<file path="config.mk">
export PLATFORM = ihp-sg13g2
export DESIGN_NAME = kairo_div
export DESIGN_NICKNAME = d
export VERILOG_FILES = /design/src/rtl/kairo_div_pkg.sv /design/src/rtl/kairo_div_core.sv /design/src/rtl/kairo_div.sv
export SDC_FILE = /design/constraint.sdc
export NUM_CORES = 1
export LEC_CHECK = 0
export ABC_AREA = 1
export BUFFER_PORTS_ARGS = -buffer_cell sg13g2_buf_2
export CORE_MARGIN = 20
export CORE_UTILIZATION = 25
export DETAILED_ROUTE_END_ITERATION = 10
export GPL_TIMING_DRIVEN = 0
export SETUP_SLACK_MARGIN = 0.02
export SLEW_MARGIN = 5
export SYNTH_ARGS = -nofsm -noshare
export SYNTH_HDL_FRONTEND = slang
export SYNTH_SLANG_ARGS = --single-unit
</file>
<file path="constraint.sdc">
create_clock -name CLK -period 4.5 [get_ports CLK]
set_input_delay 0.225 -clock CLK [delete_from_list [all_inputs] [get_ports CLK]]
set_output_delay 0.225 -clock CLK [all_outputs]
set_load 0.005 [all_outputs]
</file>
<file path="src/rtl/kairo_div_pkg.sv">
// kairo_div_pkg: shared types and constants for the kairo iterative divider.
// Contents: FSM state enum, op-kind enum, special-result constants, iteration count.
package kairo_div_pkg;
  typedef enum logic [1:0] {IDLE, BUSY, DONE} state_t;
  typedef enum logic [1:0] {OP_DIV, OP_DIVU, OP_REM, OP_REMU} op_t;
  localparam logic [31:0] DIV_ZERO_Q = 32'hFFFF_FFFF;
  localparam logic [31:0] INT_MIN = 32'h8000_0000;
  localparam int ITER = 32;
endpackage

</file>
<file path="src/rtl/kairo_div_core.sv">
// kairo_div_core: unsigned 32-step restoring divide stepper, one quotient bit per step.
// Ports: CLK, RST_N (async active-low); start loads dvd_in/dsr_in and count=ITER-1;
// step runs one iteration; last flags the final step; quo_nxt/rem_nxt are the post-step values.
module kairo_div_core
  import kairo_div_pkg::*;
(
  input  logic        CLK,
  input  logic        RST_N,
  input  logic        start,
  input  logic        step,
  input  logic [31:0] dvd_in,
  input  logic [31:0] dsr_in,
  output logic        last,
  output logic [31:0] quo_nxt,
  output logic [31:0] rem_nxt
);
  logic [31:0] dvd, dsr, rem, quo;
  logic [4:0]  count;
  logic [32:0] rem_sh, diff;
  logic        ge;
  // A 33-bit shifted remainder is always below 2*divisor, so the borrow bit alone decides the quotient bit.
  always_comb begin
    rem_sh  = {rem, dvd[31]};
    diff    = rem_sh - {1'b0, dsr};
    ge      = ~diff[32];
    rem_nxt = ge ? diff[31:0] : rem_sh[31:0];
    quo_nxt = {quo[30:0], ge};
  end
  assign last = count == 5'd0;
  always_ff @(posedge CLK or negedge RST_N) begin
    if (!RST_N) begin
      dvd   <= '0;
      dsr   <= '0;
      rem   <= '0;
      quo   <= '0;
      count <= '0;
    end else if (start) begin
      dvd   <= dvd_in;
      dsr   <= dsr_in;
      rem   <= '0;
      quo   <= '0;
      count <= 5'(ITER - 1);
    end else if (step) begin
      dvd   <= dvd << 1;
      rem   <= rem_nxt;
      quo   <= quo_nxt;
      count <= count - 5'd1;
    end
  end
endmodule

</file>
<file path="src/rtl/kairo_div.sv">
// kairo_div: iterative RV32M divider (DIV/DIVU/REM/REMU) with WAIT/READY stall handshake.
// Ports: CLK, RST_N (async active-low); INST_* one-hot op strobes; RS1 dividend, RS2 divisor;
// WAIT stall request; READY one-cycle result pulse; RD result (zero unless READY).
module kairo_div
  import kairo_div_pkg::*;
(
  input  logic        CLK,
  input  logic        RST_N,
  input  logic        INST_DIV,
  input  logic        INST_DIVU,
  input  logic        INST_REM,
  input  logic        INST_REMU,
  input  logic [31:0] RS1,
  input  logic [31:0] RS2,
  output logic        WAIT,
  output logic        READY,
  output logic [31:0] RD
);
  state_t      state, state_nxt;
  op_t         op;
  logic        inst_div, sgn, is_rem, special, start, step, last;
  logic        qneg, rneg, rem_sel;
  logic [31:0] res, special_res, dvd_abs, dsr_abs, quo_nxt, rem_nxt;
  assign inst_div = INST_DIV | INST_DIVU | INST_REM | INST_REMU;
  always_comb begin
    op          = INST_DIV ? OP_DIV : INST_DIVU ? OP_DIVU : INST_REM ? OP_REM : OP_REMU;
    sgn         = op == OP_DIV || op == OP_REM;
    is_rem      = op == OP_REM || op == OP_REMU;
    dvd_abs     = (sgn && RS1[31]) ? -RS1 : RS1;
    dsr_abs     = (sgn && RS2[31]) ? -RS2 : RS2;
    special     = RS2 == '0 || (sgn && RS1 == INT_MIN && RS2 == 32'hFFFF_FFFF);
    special_res = RS2 == '0 ? (is_rem ? RS1 : DIV_ZERO_Q) : (is_rem ? '0 : INT_MIN);
  end
  always_comb begin
    state_nxt = state;
    start     = 1'b0;
    step      = 1'b0;
    start     = state == IDLE && inst_div && !special;
    step      = state == BUSY && inst_div;
    state_nxt = state == IDLE ? (inst_div ? (special ? DONE : BUSY) : IDLE) :
                state == BUSY ? (!inst_div ? IDLE : last ? DONE : BUSY) : IDLE;
  end
  always_ff @(posedge CLK or negedge RST_N) begin
    if (!RST_N) state <= IDLE;
    else state <= state_nxt;
  end
  always_ff @(posedge CLK or negedge RST_N) begin
    if (!RST_N) begin
      qneg    <= 1'b0;
      rneg    <= 1'b0;
      rem_sel <= 1'b0;
      res     <= '0;
    end else begin
      if (state == IDLE && inst_div) begin
        qneg    <= sgn & (RS1[31] ^ RS2[31]);
        rneg    <= sgn & RS1[31];
        rem_sel <= is_rem;
        res     <= special_res;
      end
      if (step && last) res <= rem_sel ? (rneg ? -rem_nxt : rem_nxt) : (qneg ? -quo_nxt : quo_nxt);
    end
  end
  kairo_div_core u_core (
    .CLK    (CLK),
    .RST_N  (RST_N),
    .start  (start),
    .step   (step),
    .dvd_in (dvd_abs),
    .dsr_in (dsr_abs),
    .last   (last),
    .quo_nxt(quo_nxt),
    .rem_nxt(rem_nxt)
  );
  assign READY = state == DONE;
  assign RD    = READY ? res : '0;
  // Gated by RST_N so a held strobe cannot raise WAIT while reset is asserted.
  assign WAIT  = RST_N & inst_div & ~READY;
endmodule

</file>
==> load_flow_metrics.sql, run 1 <==
INSERT INTO impl_metrics (metric_group, metric, value, unit) VALUES
('run_status', 'run_status', 'finished with violations', ''),
('run_status', 'violations', 'fanout limit', ''),
('setup_path', 'worstSetupPathType', 'reg2reg', ''),
('layout', 'instances_no_fill', '2192', ''),
('power_and_ir_drop', 'power_per_cell_area', '383', 'mW/mm^2'),
('clock_network', 'cts_tree', 'built', ''),
('clock_network', 'cts.clk_slew.worst_paths', '20', 'ps'),
('timing', 'pin_slew_with_the_least_headroom_to_its_limit', '426', 'ps'),
('clock_network', 'clock-root-buffer', 'sg13g2_buf_16', ''),
('clock_network', 'cts-root-to-sink-buffers', '3', ''),
('routing', 'drt_first_pass_iters', '4', ''),
('routing', 'detail_route.iter0.violations', '786', ''),
('global_routing', 'grt_first_pass_wirelength', '90.5', 'mm'),
('routing', 'metal4WireLength', '3.34', 'mm'),
('layout', 'layout.filler_cells', '6015', ''),
('power_and_ir_drop', 'comb_power_share', '49.6', '%'),
('setup_path', 'reg_to_reg_slack_setup', '120', 'ps'),
('routing', 'final_routed_wirelength_across_all_metal_layers', '62.5', 'mm'),
('synthesis', 'count_of_state_elements_after_synthesis', '169', ''),
('layout', 'post_layout_nets', '2255', ''),
('global_routing', 'grt-ovfl-total', '0', ''),
('place', 'count_of_placed_standard_cells_including_taps', '2043', ''),
('synthesis', 'synth_cell_types', '32', ''),
('layout', 'num_antenna_cells', '0', ''),
('die', 'core.rowCount', '78', ''),
('routing', 'vias_per_cell', '6.03', ''),
('clock_network', 'clock_sinks', '169', ''),
('worst_hold_path', 'hold_path.class', 'in2reg', ''),
('power_and_ir_drop', 'p_seq_share', '29.4', '%'),
('power_and_ir_drop', 'vdd.ir_drop.worst', '11100', 'uV'),
('power_and_ir_drop', 'total_power', '10.6', 'mW'),
('place', 'placed_area', '0.0243', 'sq mm'),
('clock_network', 'cts-buffers-inserted', '49', ''),
('clock_network', 'clkLatencyLatePin', '300', 'ps'),
('setup_path', 'timing.critical_path.required', '4680', 'ps'),
('die', 'die_height', '341', 'um'),
('synthesis', 'syn-mean-instance-area', '12.3', 'sq um'),
('layout', 'proportion_of_layout_cells_with_a_drive_suffix_above_1', '14.9', '%'),
('die', 'number_of_i_o_pins', '104', ''),
('setup_path', 'cp_common_cell', 'sg13g2_nand2_2', ''),
('global_routing', 'global_route.usage.total', '6.76', '%'),
('layout', 'final_area', '0.0276', 'sq mm'),
('power_and_ir_drop', 'power_switching', '4.09', 'mW'),
('setup_path', 'cp-endpoint', 'res[26]$_DFFE_PN0P_', ''),
('setup_path', 'worstSetupEndpointType', 'flip-flop', ''),
('routing', 'final_antenna_net_count', '0', ''),
('setup_path', 'critical_path.max_fanout', '8', ''),
('setup_path', 'cp-start-kind', 'flip-flop', ''),
('flow_run', 'drv_cap', '0', ''),
('synthesis', 'post_synth_inst_count', '1842', ''),
('synthesis', 'synth-warning-count', '1', ''),
('timing', 'finalHoldViolCount', '0', ''),
('clock_network', 'cts-htree-levels', '5', ''),
('synthesis', 'postSynthNetCount', '1912', ''),
('die', 'well_tap_count', '0', ''),
('place', 'place_hpwl', '49.5', 'mm'),
('place', 'io_buffers', '94', ''),
('setup_path', 'worst_setup_path_startpoint', 'u_core.rem[0]$_DFFE_PN0P_', ''),
('power_and_ir_drop', 'power.leakage', '3950', 'nW'),
('power_and_ir_drop', 'power.internal', '6.51', 'mW'),
('die', 'die_area', '0.116', 'sq mm'),
('die', 'chipWidth', '341', 'um'),
('place', 'finalWeightedCongestion', '0.504', ''),
('routing', 'drc_errors', '0', ''),
('setup_path', 'worst_path_max_delay_cell', 'sg13g2_nand4_1', ''),
('die', 'fp.coreArea', '0.0886', 'sq mm'),
('setup_path', 'critPathArrivalTime', '4560', 'ps'),
('setup_path', 'cpPeakStageDelay', '190', 'ps'),
('global_routing', 'grt_pass1_vias', '12677', ''),
('timing', 'max_fanout_violation_count', '1', ''),
('synthesis', 'synth_area', '0.0226', 'sq mm');
## synth_stat cells
master             n  area, sq um
sg13g2_or2_1       1         9.07
sg13g2_nand3_1   109          989
sg13g2_buf_4      11          160
sg13g2_buf_8      10          236
sg13g2_xnor2_1    77         1120
sg13g2_nand3b_1   16          203
sg13g2_nor3_2     13          212
sg13g2_nor2_2      9         98.0
sg13g2_a21oi_2     1         14.5
sg13g2_inv_1     244         1330
sg13g2_a22oi_1    14          152
sg13g2_a221oi_1    3         43.5
sg13g2_inv_4       2         21.8
sg13g2_nor2b_1    34          308
sg13g2_buf_1      96          697
sg13g2_buf_2      22          200
sg13g2_dfrbpq_1  169         8280
sg13g2_and3_1      6         76.2
sg13g2_nand2b_1   30          272
sg13g2_nor3_1     34          308
sg13g2_a21oi_1    78          708
sg13g2_nand4_1    16          174
sg13g2_a21o_1     12          152
sg13g2_o21ai_1   290         2630
sg13g2_and2_1     14          127
sg13g2_or3_1       1         12.7
sg13g2_nor2_1    169         1230
sg13g2_nor4_1      4         43.5
sg13g2_inv_2       1         7.26
sg13g2_nand2_2    26          283
sg13g2_nand2_1   308         2240
sg13g2_xor2_1     22          319
## worst max-delay path: cells and delay by family, from the launching register on
family	cells	cell delay, ps
AOI/OAI and AO/OA	2	310
DFF	1	180
buffers and inverters	7	700
and+or+nand+nor	38	3040
## how the worst min path moves through the flow
stage                                    start                    endpoint  depth (start not counted)
finish                                 RS2[17]  u_core.dsr[17]$_DFFE_PN0P_                          3
global placement    u_core.rem[30]$_DFFE_PN0P_  u_core.rem[30]$_DFFE_PN0P_                          2
CTS                                     RS2[2]   u_core.dsr[2]$_DFFE_PN0P_                          3
detailed placement         res[25]$_DFFE_PN0P_         res[25]$_DFFE_PN0P_                          2
floorplan            u_core.dvd[0]$_DFFE_PN0P_   u_core.dvd[0]$_DFFE_PN0P_                          2
global route                           RS2[14]  u_core.dsr[14]$_DFFE_PN0P_                          3
## per-stage QoR
step	setup WS [ps]	hold WS (ps)	setup TNS, ps
finish	121	162	0
global route	-228	129	-3320
detailed placement	-588	284	-29230
global placement	124	279	0
floorplan	878	266	0
CTS	27.6	120	0
## kinds of logic (layout without fill, tap and decap cells)
logic type	after synthesis	after routing	synth area share (%)
and+or+nand+nor	790	790	29.1
xor gates and xnor gates	99	99	6.35
AOI/OAI and AO/OA	398	398	16.3
DFF	169	169	36.6
buffers and inverters	386	736	11.7
## power by group through the flow
stage	Clock [mW]	Combinational (mW)	Sequential, mW
2_1_floorplan	0	3.49	3.06
3_3_place_gp	0	4.51	3.13
3_5_place_dp	0	4.76	3.13
4_1_cts	2.22	4.83	3.11
5_1_grt	2.29	5.82	3.15
6_report	2.22	5.26	3.12
## flip-flops by register name, summed over array words and instances (netlist names)
register      count
qneg              1
rem_sel           1
res              32
rneg              1
state             2
u_core.count      5
u_core.dsr       32
u_core.dvd       32
u_core.quo       31
u_core.rem       32
## routing by layer
metal   vias to the layer above  global-route usage, %  part of all wire, %
Metal4                        6                  0.185                  5.4
Metal1                     6699                      -                    -
Metal2                     6072                   15.5                   48
Metal3                      442                   11.7                   46
Metal5                        -                      0                 0.12
## final cells by class
type | count | area, sq um | share of cell area, %
plain buffers | 139 | 1310 | 4.75
clock buffers | 49 | 2220 | 8.04
clock inverters | 9 | 49.0 | 0.177
inverters | 247 | 1370 | 4.95
multi-input cells | 1287 | 11900 | 43.1
flip-flops and latches | 169 | 8280 | 30.0
repair buffers | 292 | 2470 | 8.95
## cell usage in the layout (no fill, tap or decap), types with 8 or more instances in the layout
cell / n
sg13g2_xnor2_1: 77
sg13g2_nor3_1: 27
sg13g2_nand3b_1: 16
sg13g2_nor2_2: 12
sg13g2_buf_8: 14
sg13g2_nor3_2: 20
sg13g2_a21o_1: 12
sg13g2_a21oi_2: 8
sg13g2_nand3_1: 109
sg13g2_buf_16: 50
sg13g2_nand4_1: 16
sg13g2_and2_1: 14
sg13g2_a21oi_1: 71
sg13g2_nor2b_1: 33
sg13g2_buf_2: 140
sg13g2_dfrbpq_1: 168
sg13g2_buf_4: 19
sg13g2_a22oi_1: 14
sg13g2_inv_1: 247
sg13g2_o21ai_1: 290
sg13g2_nor2_1: 166
sg13g2_nand2_2: 52
sg13g2_nand2_1: 282
sg13g2_xor2_1: 22
sg13g2_buf_1: 257
sg13g2_nand2b_1: 29
## repair_timing
item,CTS,global route
setup endpoints to repair,42,150
hold buffers,0,0
gates resized for setup,11,85
setup buffers,1,132
pin swaps,3,58
Power figures use the tool's default switching activity.
==> inputs of run 2 (changes only) <==
CELL_PAD_IN_SITES_DETAIL_PLACEMENT = 2   (was unset)
CELL_PAD_IN_SITES_GLOBAL_PLACEMENT = 2   (was unset)
PLACE_DENSITY_LB_ADDON = 0.1   (was unset)
==> run 2 against run 1 <==
Compared with the run above: the flow finishes with violations (fanout limit, setup timing); via count increased by 3.7%; critical path depth up 6; final area is 5.3% higher.
==> load_flow_metrics.sql, run 2 (synthesis results as in run 1) <==
INSERT INTO impl_metrics (metric_group, metric, value, unit) VALUES
('layout', 'proportion_of_layout_cells_with_a_drive_suffix_above_1', '16.5', '%'),
('routing', 'routed_wire_length_per_instance', '35.1', 'um'),
('setup_path', 'r2r_end', 'res[30]$_DFFE_PN0P_', ''),
('clock_network', 'clock_sinks', '169', ''),
('layout', 'synth_to_final_area_change', '28.5', '%'),
('clock_network', 'ctsHoldBuffers', '0', ''),
('die', 'floorplan.initialDensity', '25.6', '%'),
('run_status', 'violations', 'fanout limit, setup timing', ''),
('flow_run', 'drv_cap', '0', ''),
('die', 'fp.coreArea', '0.0886', 'sq mm'),
('worst_hold_path', 'worst_hold_stages', '3', ''),
('power_and_ir_drop', 'comb_power_share', '55.7', '%'),
('global_routing', 'grt-ovfl-total', '0', ''),
('global_routing', 'pin_count_of_the_biggest_net_entering_global_routing', '17', ''),
('setup_path', 'worstPathBufferInverterCount', '33', ''),
('worst_hold_path', 'worst_hold_path.endpoint', 'u_core.dsr[12]$_DFFE_PN0P_', ''),
('layout', 'post_layout_nets', '2410', ''),
('die', 'number_of_i_o_pins', '104', ''),
('global_routing', 'grt_pass1_vias', '15171', ''),
('place', 'finalWeightedCongestion', '0.496', ''),
('timing', 'skew', '10.3', 'ps'),
('routing', 'metal4WireLength', '1.18', 'mm'),
('timing', 'finalSetupViolCount', '17', ''),
('layout', 'top_library_cells_by_usage_in_the_layout_fill_and_taps_aside', '391 x sg13g2_buf_1, 290 x sg13g2_o21ai_1, 265 x sg13g2_nand2_1', ''),
('setup_path', 'reg_to_reg_slack_setup', '-140', 'ps'),
('routing', 'drt_first_pass_iters', '5', ''),
('layout', 'final_util', '32.9', '%'),
('setup_path', 'cpPeakStageDelay', '180', 'ps'),
('clock_network', 'cts-htree-levels', '5', ''),
('layout', 'commonest_non_fill_non_tap_cell_in_the_layout', 'sg13g2_buf_1', ''),
('power_and_ir_drop', 'power_switching', '4.95', 'mW'),
('routing', 'final_routed_wirelength_across_all_metal_layers', '82.4', 'mm'),
('setup_path', 'timing.critical_path.required', '4690', 'ps'),
('global_routing', 'metal4_demand_to_capacity_share_in_global_routing', '0.239', '%'),
('die', 'well_tap_count', '0', ''),
('place', 'io_buffers', '94', ''),
('layout', 'final_area', '0.0291', 'sq mm'),
('global_routing', 'gr-usage-metal2', '22.4', '%'),
('power_and_ir_drop', 'clock_power_share', '18.5', '%'),
('worst_hold_path', 'min-delay-start', 'RS2[12]', ''),
('global_routing', 'global_route.peak_usage_layer', 'Metal2', ''),
('power_and_ir_drop', 'power.internal', '7.20', 'mW'),
('setup_path', 'cp_common_cell', 'sg13g2_buf_1', ''),
('power_and_ir_drop', 'power.leakage', '3800', 'nW'),
('setup_path', 'rr_startpoint', 'u_core.dvd[31]$_DFFE_PN0P_', ''),
('global_routing', 'global_route.usage.total', '9.44', '%'),
('routing', 'final_antenna_net_count', '0', ''),
('die', 'chipWidth', '341', 'um'),
('place', 'place_hpwl', '63.2', 'mm'),
('power_and_ir_drop', 'vdd.ir_drop.worst', '11800', 'uV'),
('global_routing', 'grt_antenna_before_repair', '1', ''),
('routing', 'routed-wl-metal3', '38.5', 'mm'),
('setup_path', 'worstSetupPathType', 'reg2reg', ''),
('timing', 'finalHoldViolCount', '0', ''),
('layout', 'layout.filler_cells', '6424', ''),
('place', 'placed_area', '0.0243', 'sq mm'),
('routing', 'detail_route.iter0.violations', '503', ''),
('routing', 'drc_errors', '0', ''),
('global_routing', 'grt_first_pass_wirelength', '122', 'mm'),
('timing', 'max_freq', '216', 'MHz'),
('routing', 'via_count', '13705', ''),
('run_status', 'run_status', 'finished with violations', ''),
('setup_path', 'reg2regPathDepth', '53', ''),
('global_routing', 'grt.metal3_usage', '15.8', '%'),
('power_and_ir_drop', 'total_power', '12.1', 'mW'),
('setup_path', 'worst_path_max_delay_cell', 'sg13g2_dfrbpq_2', ''),
('setup_path', 'critPathArrivalTime', '4830', 'ps'),
('die', 'die_area', '0.116', 'sq mm'),
('die', 'core.rowCount', '78', ''),
('clock_network', 'clock-root-buffer', 'sg13g2_buf_16', ''),
('clock_network', 'cts-root-to-sink-buffers', '3', ''),
('timing', 'pin_slew_with_the_least_headroom_to_its_limit', '513', 'ps'),
('power_and_ir_drop', 'power_per_cell_area', '417', 'mW/mm^2'),
('timing', 'grt_setup_unrepaired', 'yes', ''),
('layout', 'num_antenna_cells', '0', ''),
('power_and_ir_drop', 'p_seq_share', '25.8', '%'),
('routing', 'metal2_wirelength', '42.7', 'mm'),
('clock_network', 'cts_tree', 'built', ''),
('power_and_ir_drop', 'power.switching_fraction', '40.7', '%'),
('routing', 'vias_per_cell', '5.84', ''),
('timing', 'max_fanout_violation_count', '1', ''),
('clock_network', 'clkLatencyLatePin', '320', 'ps'),
('timing', 'fin_crit', '4640', 'ps'),
('setup_path', 'critical_path_s_top_delay_family', 'buffers and inverters', ''),
('worst_hold_path', 'hold_path.class', 'in2reg', ''),
('setup_path', 'worstSetupEndpointType', 'flip-flop', ''),
('timing', 'slew_viol_final', '0', ''),
('die', 'die_height', '341', 'um'),
('setup_path', 'critical_path.max_fanout', '8', ''),
('clock_network', 'cts-buffers-inserted', '49', ''),
('timing', 'max-slew-margin-rel', '79.5', '%'),
('timing', 'worst_slack', '-139', 'ps'),
('clock_network', 'cts.clk_slew.worst_paths', '20', 'ps'),
('timing', 'min_period_over_period', '103', '%'),
('setup_path', 'cp-start-kind', 'flip-flop', '');
-- run 2: cell count changes in the layout (fill, tap and decap cells not counted), sizes merged --
cell / change
buf: +155
-- run 2: final cells by class --
class | count | area, sq um | share of cell area, %
Multi-Input combinational cell | 1287 | 12100 | 41.4
Sequential cell | 169 | 8280 | 28.5
Timing Repair Buffer | 447 | 3730 | 12.8
Clock buffer | 49 | 2220 | 7.64
Inverter | 247 | 1380 | 4.76
Buffer | 139 | 1380 | 4.75
Clock inverter | 9 | 49.0 | 0.168
-- run 2: metal layers --
layer / up-vias / part of all wire (%)
Metal5: - / 0
Metal4: 0 / 1.4
Metal3: 112 / 47
Metal2: 6543 / 52
Metal1: 7050 / -
-- run 2: timing repair --
item | 4_1_cts | 5_1_grt
pin swaps | 34 | 83
setup buffers | 251 | 81
setup endpoints to repair | 104 | 163
gates resized for setup | 57 | 126
-- run 2: worst register-to-register path, delay by kind of cell, from the launching register on --
| family | cells | stage delay, ps |
|---|---|---|
| DFF | 1 | 180 |
| buffers and inverters | 33 | 2600 |
| AOI/OAI and AO/OA | 2 | 130 |
| and+or+nand+nor | 18 | 1580 |
-- run 2: power groups by stage --
stage / registers (mW) / logic (mW) / clock network [mW]
6_report: 3.13 / 6.77 / 2.25
5_1_grt: 3.17 / 7.54 / 2.35
4_1_cts: 3.13 / 6.22 / 2.27
3_5_place_dp: 3.14 / 5.22 / 0
3_3_place_gp: 3.15 / 4.88 / 0
2_1_floorplan: 3.06 / 3.49 / 0
-- run 2: stage by stage --
| stage | hold slack [ps] | setup WS [ps] | instances | setup TNS [ps] |
|---|---|---|---|---|
| after floorplan | 266 | 878 | 1842 | 0 |
| after global placement | 281 | -204 | 1936 | -1960 |
| after detailed placement | 282 | -869 | 2045 | -73040 |
| after CTS | 79.2 | 16.3 | 2353 | 0 |
| after global routing | 93.4 | -637 | 2347 | -11180 |
| final | 144 | -139 | 2347 | -1500 |
-- run 2: how the worst max path moves through the flow --
stage | to | start | slack (ps) | cells after the start
3_5_place_dp | u_core.count[3]$_DFFE_PN0P_ | RS2[0] | -870 | 43
3_3_place_gp | res[30]$_DFFE_PN0P_ | u_core.dvd[31]$_DFFE_PN0P_ | -200 | 42
4_1_cts | res[30]$_DFFE_PN0P_ | u_core.rem[0]$_DFFE_PN0P_ | 20 | 49
2_1_floorplan | res[27]$_DFFE_PN0P_ | u_core.dvd[31]$_DFFE_PN0P_ | 880 | 43
6_report | res[30]$_DFFE_PN0P_ | u_core.dvd[31]$_DFFE_PN0P_ | -140 | 53
5_1_grt | res[20]$_DFFE_PN0P_ | u_core.rem[0]$_DFFE_PN0P_ | -640 | 46
